$ cat src/rtl/alu_pkg.sv
// Shared definitions for ALU initiators: widths, opcodes, instruction layout,
// issue-controller state encoding and flag bit positions.
package alu_pkg;

  localparam int unsigned DATA_W = 32;
  localparam int unsigned OP_W   = 5;
  localparam int unsigned REG_AW = 5;
  localparam int unsigned IMM_W  = 11;

  // ALU opcodes. 01000 is the only legal op with F[4]=0.
  localparam logic [OP_W-1:0] ALU_SHL1     = 5'b01000;
  localparam logic [OP_W-1:0] ALU_ZERO     = 5'b10000;
  localparam logic [OP_W-1:0] ALU_AND      = 5'b10001;
  localparam logic [OP_W-1:0] ALU_OR       = 5'b10010;
  localparam logic [OP_W-1:0] ALU_PASSB    = 5'b10011;
  localparam logic [OP_W-1:0] ALU_PASSA    = 5'b10100;
  localparam logic [OP_W-1:0] ALU_XOR      = 5'b10101;
  localparam logic [OP_W-1:0] ALU_NOTA     = 5'b10110;
  localparam logic [OP_W-1:0] ALU_NOTB     = 5'b10111;
  localparam logic [OP_W-1:0] ALU_ADD      = 5'b11000;
  localparam logic [OP_W-1:0] ALU_SUB      = 5'b11001;
  localparam logic [OP_W-1:0] ALU_INC      = 5'b11010;
  localparam logic [OP_W-1:0] ALU_DEC      = 5'b11011;
  localparam logic [OP_W-1:0] ALU_SHR1     = 5'b11100;
  localparam logic [OP_W-1:0] ALU_ASR1     = 5'b11101;
  localparam logic [OP_W-1:0] ALU_ONES     = 5'b11110;
  localparam logic [OP_W-1:0] ALU_ONES_CLR = 5'b11111;

  // Instruction field positions (LSB of each field).
  localparam int unsigned F_LSB       = 27;
  localparam int unsigned RD_LSB      = 22;
  localparam int unsigned RA_LSB      = 17;
  localparam int unsigned RB_LSB      = 12;
  localparam int unsigned USE_IMM_BIT = 11;
  localparam int unsigned IMM_LSB     = 0;

  // Flag register layout {O,S,C,Z}.
  localparam int unsigned FLAG_O = 3;
  localparam int unsigned FLAG_S = 2;
  localparam int unsigned FLAG_C = 1;
  localparam int unsigned FLAG_Z = 0;

  typedef enum logic [2:0] {
    StIdle,
    StRead,
    StExec,
    StWb,
    StErr
  } issue_state_e;

  // Sign-extend the immediate field to the datapath width.
  function automatic logic [DATA_W-1:0] sext_imm(input logic [IMM_W-1:0] imm);
    return {{(DATA_W-IMM_W){imm[IMM_W-1]}}, imm};
  endfunction

endpackage

$ cat src/rtl/alu_op_decode.sv
// Opcode decoder: classifies the F field as legal and maps it to the ALU op.
module alu_op_decode
  import alu_pkg::*;
(
  input  logic [OP_W-1:0] f,
  output logic            legal,
  output logic [OP_W-1:0] op
);

  // Legal set is SHL1 plus the whole upper half of the opcode space.
  always_comb begin
    legal = (f == ALU_SHL1) || f[OP_W-1];
    op    = f;
  end

endmodule

$ cat src/rtl/alu_issue_ctrl.sv
// Multi-cycle issue controller: accepts an instruction, reads operands,
// drives the ALU, captures result/flags and writes back.
module alu_issue_ctrl
  import alu_pkg::*;
(
  input  logic              clk,
  input  logic              rst,
  input  logic              instr_valid,
  output logic              instr_ready,
  input  logic [31:0]       instr,
  output logic [REG_AW-1:0] rf_ra_addr,
  output logic [REG_AW-1:0] rf_rb_addr,
  input  logic [DATA_W-1:0] rf_ra_data,
  input  logic [DATA_W-1:0] rf_rb_data,
  output logic              rf_we,
  output logic [REG_AW-1:0] rf_wa,
  output logic [DATA_W-1:0] rf_wd,
  output logic [OP_W-1:0]   alu_op,
  output logic [DATA_W-1:0] alu_a,
  output logic [DATA_W-1:0] alu_b,
  input  logic [DATA_W-1:0] alu_res,
  input  logic              alu_o,
  input  logic              alu_c,
  output logic [3:0]        flags,
  output logic              done,
  output logic              err
);

  issue_state_e state;

  logic [OP_W-1:0]   dec_op;
  logic              dec_legal;

  // Fields held for the lifetime of the in-flight instruction.
  logic [OP_W-1:0]   op_q;
  logic [REG_AW-1:0] rd_q;
  logic              use_imm_q;
  logic [IMM_W-1:0]  imm_q;

  // Flag bits captured from the ALU at the end of EXEC.
  logic              o_cap;
  logic              c_cap;

  alu_op_decode u_dec (
    .f     (instr[F_LSB +: OP_W]),
    .legal (dec_legal),
    .op    (dec_op)
  );

  // Ready is a pure decode of the state register.
  assign instr_ready = (state == StIdle);

  // Issue FSM with registered datapath outputs and single-cycle pulses.
  always_ff @(posedge clk or posedge rst) begin
    if (rst) begin
      state      <= StIdle;
      op_q       <= ALU_ZERO;
      rd_q       <= '0;
      use_imm_q  <= 1'b0;
      imm_q      <= '0;
      o_cap      <= 1'b0;
      c_cap      <= 1'b0;
      rf_ra_addr <= '0;
      rf_rb_addr <= '0;
      rf_we      <= 1'b0;
      rf_wa      <= '0;
      rf_wd      <= '0;
      alu_op     <= ALU_ZERO;
      alu_a      <= '0;
      alu_b      <= '0;
      flags      <= 4'b0000;
      done       <= 1'b0;
      err        <= 1'b0;
    end else begin
      // Pulses default low; only one state ever raises one of them.
      rf_we <= 1'b0;
      done  <= 1'b0;
      err   <= 1'b0;
      unique case (state)
        StIdle: begin
          if (instr_valid) begin
            op_q       <= dec_op;
            rd_q       <= instr[RD_LSB +: REG_AW];
            use_imm_q  <= instr[USE_IMM_BIT];
            imm_q      <= instr[IMM_LSB +: IMM_W];
            rf_ra_addr <= instr[RA_LSB +: REG_AW];
            rf_rb_addr <= instr[RB_LSB +: REG_AW];
            if (dec_legal) begin
              state <= StRead;
            end else begin
              state <= StErr;
              err   <= 1'b1;
            end
          end
        end
        StRead: begin
          alu_a  <= rf_ra_data;
          alu_b  <= use_imm_q ? sext_imm(imm_q) : rf_rb_data;
          alu_op <= op_q;
          state  <= StExec;
        end
        StExec: begin
          // rf_wd doubles as the result holding register for the flag update.
          rf_wd <= alu_res;
          o_cap <= alu_o;
          c_cap <= alu_c;
          rf_wa <= rd_q;
          rf_we <= (rd_q != '0);
          done  <= 1'b1;
          state <= StWb;
        end
        StWb: begin
          // S and Z come from the captured result, not from the ALU.
          flags[FLAG_O] <= o_cap;
          flags[FLAG_S] <= rf_wd[DATA_W-1];
          flags[FLAG_C] <= c_cap;
          flags[FLAG_Z] <= (rf_wd == '0);
          state         <= StIdle;
        end
        StErr: begin
          state <= StIdle;
        end
        default: begin
          state <= StIdle;
        end
      endcase
    end
  end

endmodule

$ cat config.mk
export PLATFORM = ihp-sg13g2
export DESIGN_NAME = alu_issue_ctrl
export DESIGN_NICKNAME = d
export VERILOG_FILES = /design/src/rtl/alu_pkg.sv /design/src/rtl/alu_op_decode.sv /design/src/rtl/alu_issue_ctrl.sv
export SDC_FILE = /design/constraint.sdc
export NUM_CORES = 1
export LEC_CHECK = 0
export ABC_AREA = 0
export BUFFER_PORTS_ARGS = -buffer_cell sg13g2_buf_2
export CAP_MARGIN = 20
export CORE_MARGIN = 20
export CORE_UTILIZATION = 26
export CTS_CLUSTER_SIZE = 4
export DETAILED_ROUTE_END_ITERATION = 12
export HOLD_SLACK_MARGIN = 0.05
export PLACE_DENSITY = 0.56
export SLEW_MARGIN = 30
export SYNTH_ARGS = -nofsm -noshare
export SYNTH_HDL_FRONTEND = slang
export SYNTH_SLANG_ARGS = --single-unit
$ cat constraint.sdc
create_clock -name clk -period 2.8 [get_ports clk]
set_input_delay 0.14 -clock clk [delete_from_list [all_inputs] [get_ports clk]]
set_output_delay 0.14 -clock clk [all_outputs]
set_load 0.005 [all_outputs]
==> Word level (Yosys, flattened, before mapping) <==
Cells that the tools add are included.
{ "totals": {"ff_bits": 150, "in_bits": 133} }
{ "op_classes": {"n_reduce_logical": 5, "n_mux": 9, "n_eq_ne": 5} }
{ "ops": {"columns": ["cell", "count"], "rows": [
  ["32-bit logical NOT", 1],
  ["32-bit two-way mux", 1],
  ["3-bit one-hot mux with 3 select lines", 1],
  ["3-bit by 2-bit equality test with 1-bit output, second input constant", 2],
  ["3-bit two-way mux", 2],
  ["5-bit by 4-bit equality test with 1-bit output, second input constant", 1],
  ["1-bit two-way mux", 5],
  ["5-bit nonzero test", 1],
  ["3-bit by 1-bit equality test with 1-bit output, second input constant", 1],
  ["3-bit logical NOT", 1],
  ["2-bit inequality test, second input constant", 1],
  ["2-bit AND reduction", 1],
  ["1-bit logical OR", 1]
]} }

==> Longest topological paths before layout <==
Gate-level depths: netlist of the first run.
{ "logic_depth": {"word_depth": 5, "mapped_depth": 6, "ltp_nobuf": 4} }

==> Cells and area by module <==
From an unflattened synthesis of the first run, not the netlist that was laid out.
{ "hier_totals": {"cells_unflattened": 438, "area_unflattened_um2": 11160.4} }
{ "modules_own_cells": {"columns": ["mod", "n_inst", "cells_each", "seq_area_each_um2", "area_per_inst_um2"], "rows": [
  ["alu_issue_ctrl", 1, 430, 7348.3, 11095.1],
  ["alu_op_decode", 1, 8, 0.0, 65.3]
]} }

==> Worst setup path after synthesis of the first run <==
OpenSTA, ideal clock, no wires.
{ "synth_timing": {"kind": "flip-flop to flip-flop", "startpoint": "register state[1]", "endpoint": "register rf_wd[10]", "t_required_ns": 2.678, "n_path_buf": 2, "arrival_ns": 0.727, "path_stages_with_launch": 7, "setup_ns": 0.122, "period_less_slack_ns": 0.849, "slack_ns": 1.951, "cell_sequence": "dfrbpq_1 nor2b_2 nand2b_2 buf_8 inv_16 buf_16 mux2_1"} }
{ "synth_via": {"elab_chain_cells": 1} }
{ "synth_rtl": {"columns": ["element", "line_no", "text"], "rows": [
  ["start, declared", "alu_issue_ctrl.sv:29", "issue_state_e state;"],
  ["start signal, assigned", "alu_issue_ctrl.sv:56", "state <= StIdle;"],
  ["start signal, assigned", "alu_issue_ctrl.sv:89", "state <= StRead;"],
  ["start signal, assigned", "alu_issue_ctrl.sv:91", "state <= StErr;"],
  ["3-bit by 2-bit equality test with 1-bit output", "alu_issue_ctrl.sv:79", "unique case (state)"],
  ["end signal, assigned", "alu_issue_ctrl.sv:104", "rf_wd <= alu_res;"],
  ["end, declared", "alu_issue_ctrl.sv:17", "output logic [DATA_W-1:0] rf_wd,"]
]} }
Every way passes these cells.
A chain may end at the register's enable or synchronous reset.

==> Final worst setup path of the first run <==
{ "layout_timing": {"startpoint": "input port instr_valid", "endpoint": "register state[2]"} }
{ "layout_via": {"elab_chain_cells": 1} }
{ "layout_rtl": {"columns": ["element", "line_no", "text"], "rows": [
  ["start, declared", "alu_issue_ctrl.sv:8", "input logic instr_valid,"],
  ["2-bit inequality test (no line)", null, null]
]} }
Every way passes these cells.

==> results of run 1 <==
## worst register-to-register path, stage by stage, from the launching register on
cell           delay, ps
dfrbpq_1             220
nor2b_2               70
nand2_1               90
buf_1                200
buf_1                210
nor3_1               130
dlygate4sd3_1        390
## logic make-up after synthesis
group / Yosys count
muxes: 109
buffers and inverters: 32
DFF: 150
and+or+nand+nor: 71
AOI/OAI and AO/OA: 69
## placed cells by master (no fill, tap or decap), types with 2 or more instances in the layout
| master | Yosys | routed |
|---|---|---|
| buf_2 | 5 | 256 |
| dfrbpq_1 | 150 | 150 |
| dlygate4sd3_1 | 0 | 134 |
| mux2_1 | 109 | 109 |
| buf_1 | 4 | 59 |
| nand2_1 | 36 | 36 |
| o21ai_1 | 35 | 35 |
| a21oi_1 | 33 | 33 |
| buf_8 | 6 | 33 |
| buf_16 | 3 | 16 |
| inv_1 | 4 | 13 |
| and2_1 | 11 | 11 |
| nor4_1 | 10 | 10 |
| nor3_1 | 4 | 4 |
| nand2_2 | 2 | 2 |
| inv_2 | 1 | 2 |
| nor2b_2 | 2 | 2 |
| nand4_1 | 2 | 2 |
## path summary, 6_finish.rpt
| check | start | depth (start not counted) | slack, ps | endpoint |
|---|---|---|---|---|
| max in group asynchronous | rst | 6 | 1610 | imm_q[5] |
| min in group asynchronous | rst | 3 | 430 | rf_ra_addr[0] |
| worst max-delay path | instr_valid | 8 | 1350 | state[2] |
| worst min register to register | alu_b[30] | 2 | 280 | alu_b[30] |
| worst max register to register | state[0] | 6 | 1370 | state[2] |
| worst min-delay path | alu_b[30] | 2 | 280 | alu_b[30] |
## sequential cells by signal (all words and copies together), names as in the netlist
signal and flops:
rf_we 1, flags 4, rf_rb_addr 5, c_cap 1
rf_wd 32, done 1, rf_ra_addr 5, alu_op 5
alu_a 32, alu_b 32, use_imm_q 1, op_q 5
rf_wa 5, state 3, o_cap 1, rd_q 5
err 1, imm_q 11
## layer usage
layer	share of wire, %	global-route usage, %	up-vias
Metal1	-	-	2597
Metal5	0	0	-
Metal4	1.4	0.0143	0
Metal2	50	14.4	2319
Metal3	49	11.1	43
## layout make-up
class                      instances  area [um^2]  share of cell area (%)
sequential                       150         7350                    42.9
timing repair buffer             449         4940                    28.8
multi-input combinational        249         3220                    18.8
clock buffer                      49         1500                    8.78
inverter                           6         65.3                   0.381
clock inverter                    10         54.4                   0.318
## through the flow
stage          hold slack (ps)  setup WS (ps)  cells
2_1_floorplan              199           1150    431
6_report                   281           1350    913
4_1_cts                    283           1360    913
3_3_place_gp               270           1420    720
3_5_place_dp               275           1410    720
5_1_grt                    291           1240    913
## what timing repair did
item                                   in CTS  in global routing
setup buffers                               0                  0
hold buffers                              134                  0
endpoints found under the hold margin     136                  0
## power by group
group | internal, uW | switching [uW]
clock | 1700 | 737
sequential | 4370 | 402
combinational | 1410 | 1020
total | 7480 | 2160
==> flow_metrics.py, run 1 <==
metrics = {
    "yosys": {
        "ys_top_cells_by_count": "dfrbpq_1 (150), mux2_1 (109), nand2_1 (36)",
        "synth_most_common_cell": "dfrbpq_1",
        "synth_nets": 564,
        "synth.avg_cell_area_um2": 25.8,
        "yosysWarnings": 1,
        "synth_xor_area_share_pct": 0,
        "synth_top_cell_area_share_pct": 66.2,
        "synthSimpleGateAreaFrac_pct": 5.56,
        "yosysTopAreaCell": "dfrbpq_1",
        "synth_ff_type": "dfrbpq_1",
        "ys_ff_latch": 150,
        "synthesis.area_um2": 11100,
        "synth_compound_area_share_pct": 5.67,
        "synthMuxAreaShare_pct": 17.8,
        "seq_area_frac_synth_pct": 66.2,
        "synth_top_cells_by_area": "dfrbpq_1 (66%), mux2_1 (18%), o21ai_1 (2.9%)",
        "synthCells": 431,
        "synth_cell_type_count": 24,
        "synth_comb_area_leader": "multiplexers",
    },
    "timing": {
        "final_hold_viol_count": 0,
        "drv_fanout": 1,
        "skew_ps": 5.17,
        "slew_violations": 0,
        "finalSetupViolCount": 0,
        "min_period_ps": 1450,
        "period_share_pct": 51.8,
        "worst_slew_pin_slew_ps": 252,
        "max_slew_margin_pct": 89.9,
        "tns_ps": 0,
        "rsz0062_at_grt": "false",
        "timing.fmax_mhz": 690,
    },
    "global_route": {
        "grt_pass1_vias": 5630,
        "grt_pass1_wl_mm": 42.8,
        "grtUsageTotal_pct": 6.28,
        "antenna_found_initial": 0,
        "grt_overflow": 0,
        "grt_start_max_net_pins": 17,
    },
    "drt": {
        "wl_metal2_mm": 14.5,
        "drt-pass1-iter-count": 4,
        "routed_wirelength_mm": 29.1,
        "wl_metal3_mm": 14.2,
        "vias_per_cell": 5.43,
        "wl_metal4_um": 396,
        "vias": 4959,
        "antenna_left": 0,
        "wl_per_cell_um": 31.9,
        "drt-initial-drc-count": 168,
        "drc": 0,
    },
    "die": {
        "fp.dieW_um": 247,
        "die-area_um2": 60800,
        "start_util_pct": 26.9,
        "core-area_um2": 41400,
        "io_pins": 257,
        "die-height_um": 247,
        "taps": 0,
        "row_count": 53,
    },
    "job": {
        "drv_cap": 0,
    },
    "clocking": {
        "ctsResizeCount": 0,
        "cts.clk_slew.worst_paths_ps": 30,
        "cts_num_sinks": 150,
        "clockRootBuffer": "buf_8",
        "cts_buffers": 49,
        "cts_max_level": 5,
        "clockBufferDepth": 3,
        "clock_latency_ps": 370,
        "cts_tree": "done",
    },
    "setup_path": {
        "cp_num_buf_inv": 5,
        "critPathLaunchType": "input port",
        "arrival_ps": 1700,
        "cp_top_family": "buffers and inverters",
        "cpPeakStageDelay_ps": 390,
        "worst_path_max_delay_cell": "dlygate4sd3_1",
        "cp.required_ps": 3050,
        "endpoint_kind": "flip-flop",
        "crit_chain": "dlygate4sd3_1 -> buf_2 -> nor2b_2 -> nand2_1 -> buf_1 -> buf_1 -> nor3_1 -> dlygate4sd3_1",
        "cp_max_fo": 8,
        "path_class": "input port to flip-flop",
    },
    "layout": {
        "fillerInstances": 2413,
        "drive_gt1_share_pct": 34.4,
        "design_area_um2": 17100,
        "area_growth_pct": 54.3,
        "final_nets": 1038,
        "final_util_pct": 41.4,
        "antenna_cells": 0,
    },
    "min_path": {
        "holdCritPathClass": "flip-flop to flip-flop",
    },
    "placed_design": {
        "place_area_um2": 13400,
        "gp_congestion": 0.593,
        "hpwl_mm": 21.2,
        "io_buffers": 256,
    },
    "outcome": {
        "violations": "max-fanout violations",
        "status": "complete, but fails checks",
    },
    "power_and_ir_drop": {
        "powerDensity_nw_per_um2": 563,
        "totalPowerFinal_uw": 9640,
        "p_leak_uw": 1.68,
        "peakVddDrop_mv": 4.89,
    },
}
Power figures use the tool's default switching activity.
==> inputs of run 2 (changes only) <==
==> constraint.sdc (replaced) <==
create_clock -name clk -period 1.2 [get_ports clk]
set_input_delay 0.06 -clock clk [delete_from_list [all_inputs] [get_ports clk]]
set_output_delay 0.06 -clock clk [all_outputs]
set_load 0.005 [all_outputs]
==> run 2 against run 1 <==
The flow still finishes with violations (max-fanout violations); clock-buffer cell count unchanged; combinational power increased by 140%; sequential share of layout area down 0.53 points; global-route usage is 0.053 points higher; first-iteration DRC count shrank 1.8%; routed wire length up 0.66%; register-to-register slack got worse by 1200 ps; largest power group unchanged.
==> flow_metrics.py, run 2 (synthesis results as in run 1) <==
metrics = {
    "die": {
        "core-area_um2": 41400,
        "die-area_um2": 60800,
        "die-height_um": 247,
        "io_pins": 257,
        "start_util_pct": 26.9,
        "taps": 0,
        "row_count": 53,
        "fp.dieW_um": 247,
    },
    "setup_path": {
        "crit_chain": "dlygate4sd3_1 -> buf_2 -> nor4_1 -> dlygate4sd3_1 -> nor2_1 -> o21ai_1",
        "r2r-end": "imm_q[8]",
        "critPathLaunchType": "input port",
        "cp_top_family": "buffers and inverters",
        "arrival_ps": 1250,
        "worst_path_max_delay_cell": "dlygate4sd3_1",
        "rr_worst_depth": 5,
        "path_class": "input port to flip-flop",
        "cp_num_buf_inv": 3,
        "endpoint_kind": "flip-flop",
        "cp_max_fo": 3,
        "r2r-start": "state[0]",
        "reg2reg_setup_slack_ps": 180,
        "cp.required_ps": 1430,
        "worst_path_most_repeated_cell": "dlygate4sd3_1",
        "cpPeakStageDelay_ps": 450,
    },
    "global_route": {
        "grt_pass1_vias": 5570,
        "grt_overflow": 0,
        "grt_pass1_wl_mm": 43.2,
        "antenna_found_initial": 0,
        "use_metal2_pct": 15.2,
        "grtUsageTotal_pct": 6.34,
        "grt_start_max_net_pins": 17,
        "busiest_layer": "Metal2",
        "grtUsagemetal4_pct": 0,
        "use_metal3_pct": 10.6,
    },
    "drt": {
        "drt-initial-drc-count": 165,
        "drt-pass1-iter-count": 4,
        "vias_per_cell": 5.43,
        "drc": 0,
        "vias": 5005,
        "antenna_left": 0,
        "routed_wirelength_mm": 29.3,
        "wl_per_cell_um": 31.8,
    },
    "clocking": {
        "cts_max_level": 5,
        "post-cts-setup-buffer-count": 0,
        "cts_tree": "done",
        "clockBufferDepth": 3,
        "ctsResizeCount": 0,
        "cts_num_sinks": 150,
        "hold_buffers": 133,
        "cts.clk_slew.worst_paths_ps": 30,
        "cts_buffers": 49,
        "clockRootBuffer": "buf_8",
        "clock_latency_ps": 380,
    },
    "power_and_ir_drop": {
        "share_seq_of_total_power_pct": 49.0,
        "p_sw_share_pct": 22.3,
        "p_int_uw": 17600,
        "p_switching_uw": 5070,
        "combPwrFrac_pct": 25.8,
        "powerDensity_nw_per_um2": 1310,
        "totalPowerFinal_uw": 22700,
        "p_clk_share_pct": 25.2,
        "peakVddDrop_mv": 13.7,
        "p_leak_uw": 1.68,
    },
    "timing": {
        "tns_ps": 0,
        "timing.fmax_mhz": 974,
        "worst_slew_pin_slew_ps": 245,
        "slew_violations": 0,
        "rsz0062_at_grt": "false",
        "max_slew_margin_pct": 90.2,
        "min_period_ps": 1030,
        "period_share_pct": 85.5,
        "drv_fanout": 1,
        "skew_ps": 28.3,
        "hold_ws_ps": 231,
        "final_hold_viol_count": 0,
        "finalSetupViolCount": 0,
    },
    "layout": {
        "final_util_pct": 42.0,
        "final_nets": 1047,
        "fillerInstances": 2357,
        "antenna_cells": 0,
        "layout_commonest_cell": "buf_2",
        "area_growth_pct": 56.2,
        "layout_common_cells": "buf_2 (268), dfrbpq_1 (150), dlygate4sd3_1 (133)",
        "multi_input_area_um2": 3220,
        "regArea_um2": 7350,
        "drive_gt1_share_pct": 36.7,
        "top_regs": "alu_a (32), alu_b (32), rf_wd (32)",
        "final_cells": 922,
    },
    "placed_design": {
        "hpwl_mm": 21.3,
        "gp_congestion": 0.590,
        "io_buffers": 256,
        "place_inst": 730,
    },
    "job": {
        "drv_cap": 0,
    },
    "outcome": {
        "violations": "max-fanout violations",
        "status": "complete, but fails checks",
    },
    "min_path": {
        "holdCritPathClass": "input port to flip-flop",
        "min_delay_path_depth": 3,
        "hold_start": "alu_res[8]",
        "hold-path-endpoint": "rf_wd[8]",
    },
}
==> run 2: changes by cell type in the layout (fill, tap and decap cells not counted) <==
cell           before  now
dlygate4sd3_1     134  133
inv_2               2    1
buf_4               0    7
inv_4               0    1
buf_2             256  268
buf_8              33   38
buf_1              59   45
==> run 2: worst max-delay path by stage <==
stage,startpoint,cells past startpoint,end
global route,instr[30],7,state[0]
finish,instr[27],6,state[0]
CTS,state[0],5,imm_q[8]
detailed placement,state[1],5,rf_wd[31]
global placement,state[1],5,rf_wd[20]
floorplan,rst,1,alu_a[0]
==> run 2: final cells by class <==
cell class              instances  share of cell area [%]
multi-input cells             249                    18.6
flip-flops and latches        150                    42.4
repair buffers                458                    29.7
inverters                       6                   0.397
clock inverters                10                   0.314
clock buffers                  49                    8.67
==> run 2: stage by stage <==
stage / setup WS, ps / cell area, um^2
after floorplan: 278 / 11100
after global placement: 172 / 13600
after detailed placement: 160 / 13600
after CTS: 157 / 17300
after global routing: 77.4 / 17300
final: 173 / 17300
==> run 2: worst min-delay path, stage by stage <==
cell           delay, ps
dlygate4sd3_1        340
buf_2                 70
mux2_1                80
==> run 2: layer usage <==
metal	vias up	share of wire [%]	wire, um
Metal1	2613	-	-
Metal2	2339	53	15400
Metal3	49	47	13700
Metal4	4	0.52	153
Metal5	-	0.065	19
==> run 2: power by group through the flow <==
stage	sequential (uW)	clock [uW]	combinational [uW]
after floorplan	11000	0	3340
after global placement	11200	0	5590
after detailed placement	11200	0	5600
after CTS	11100	5820	5890
after global routing	11400	6100	6400
final	11100	5720	5860
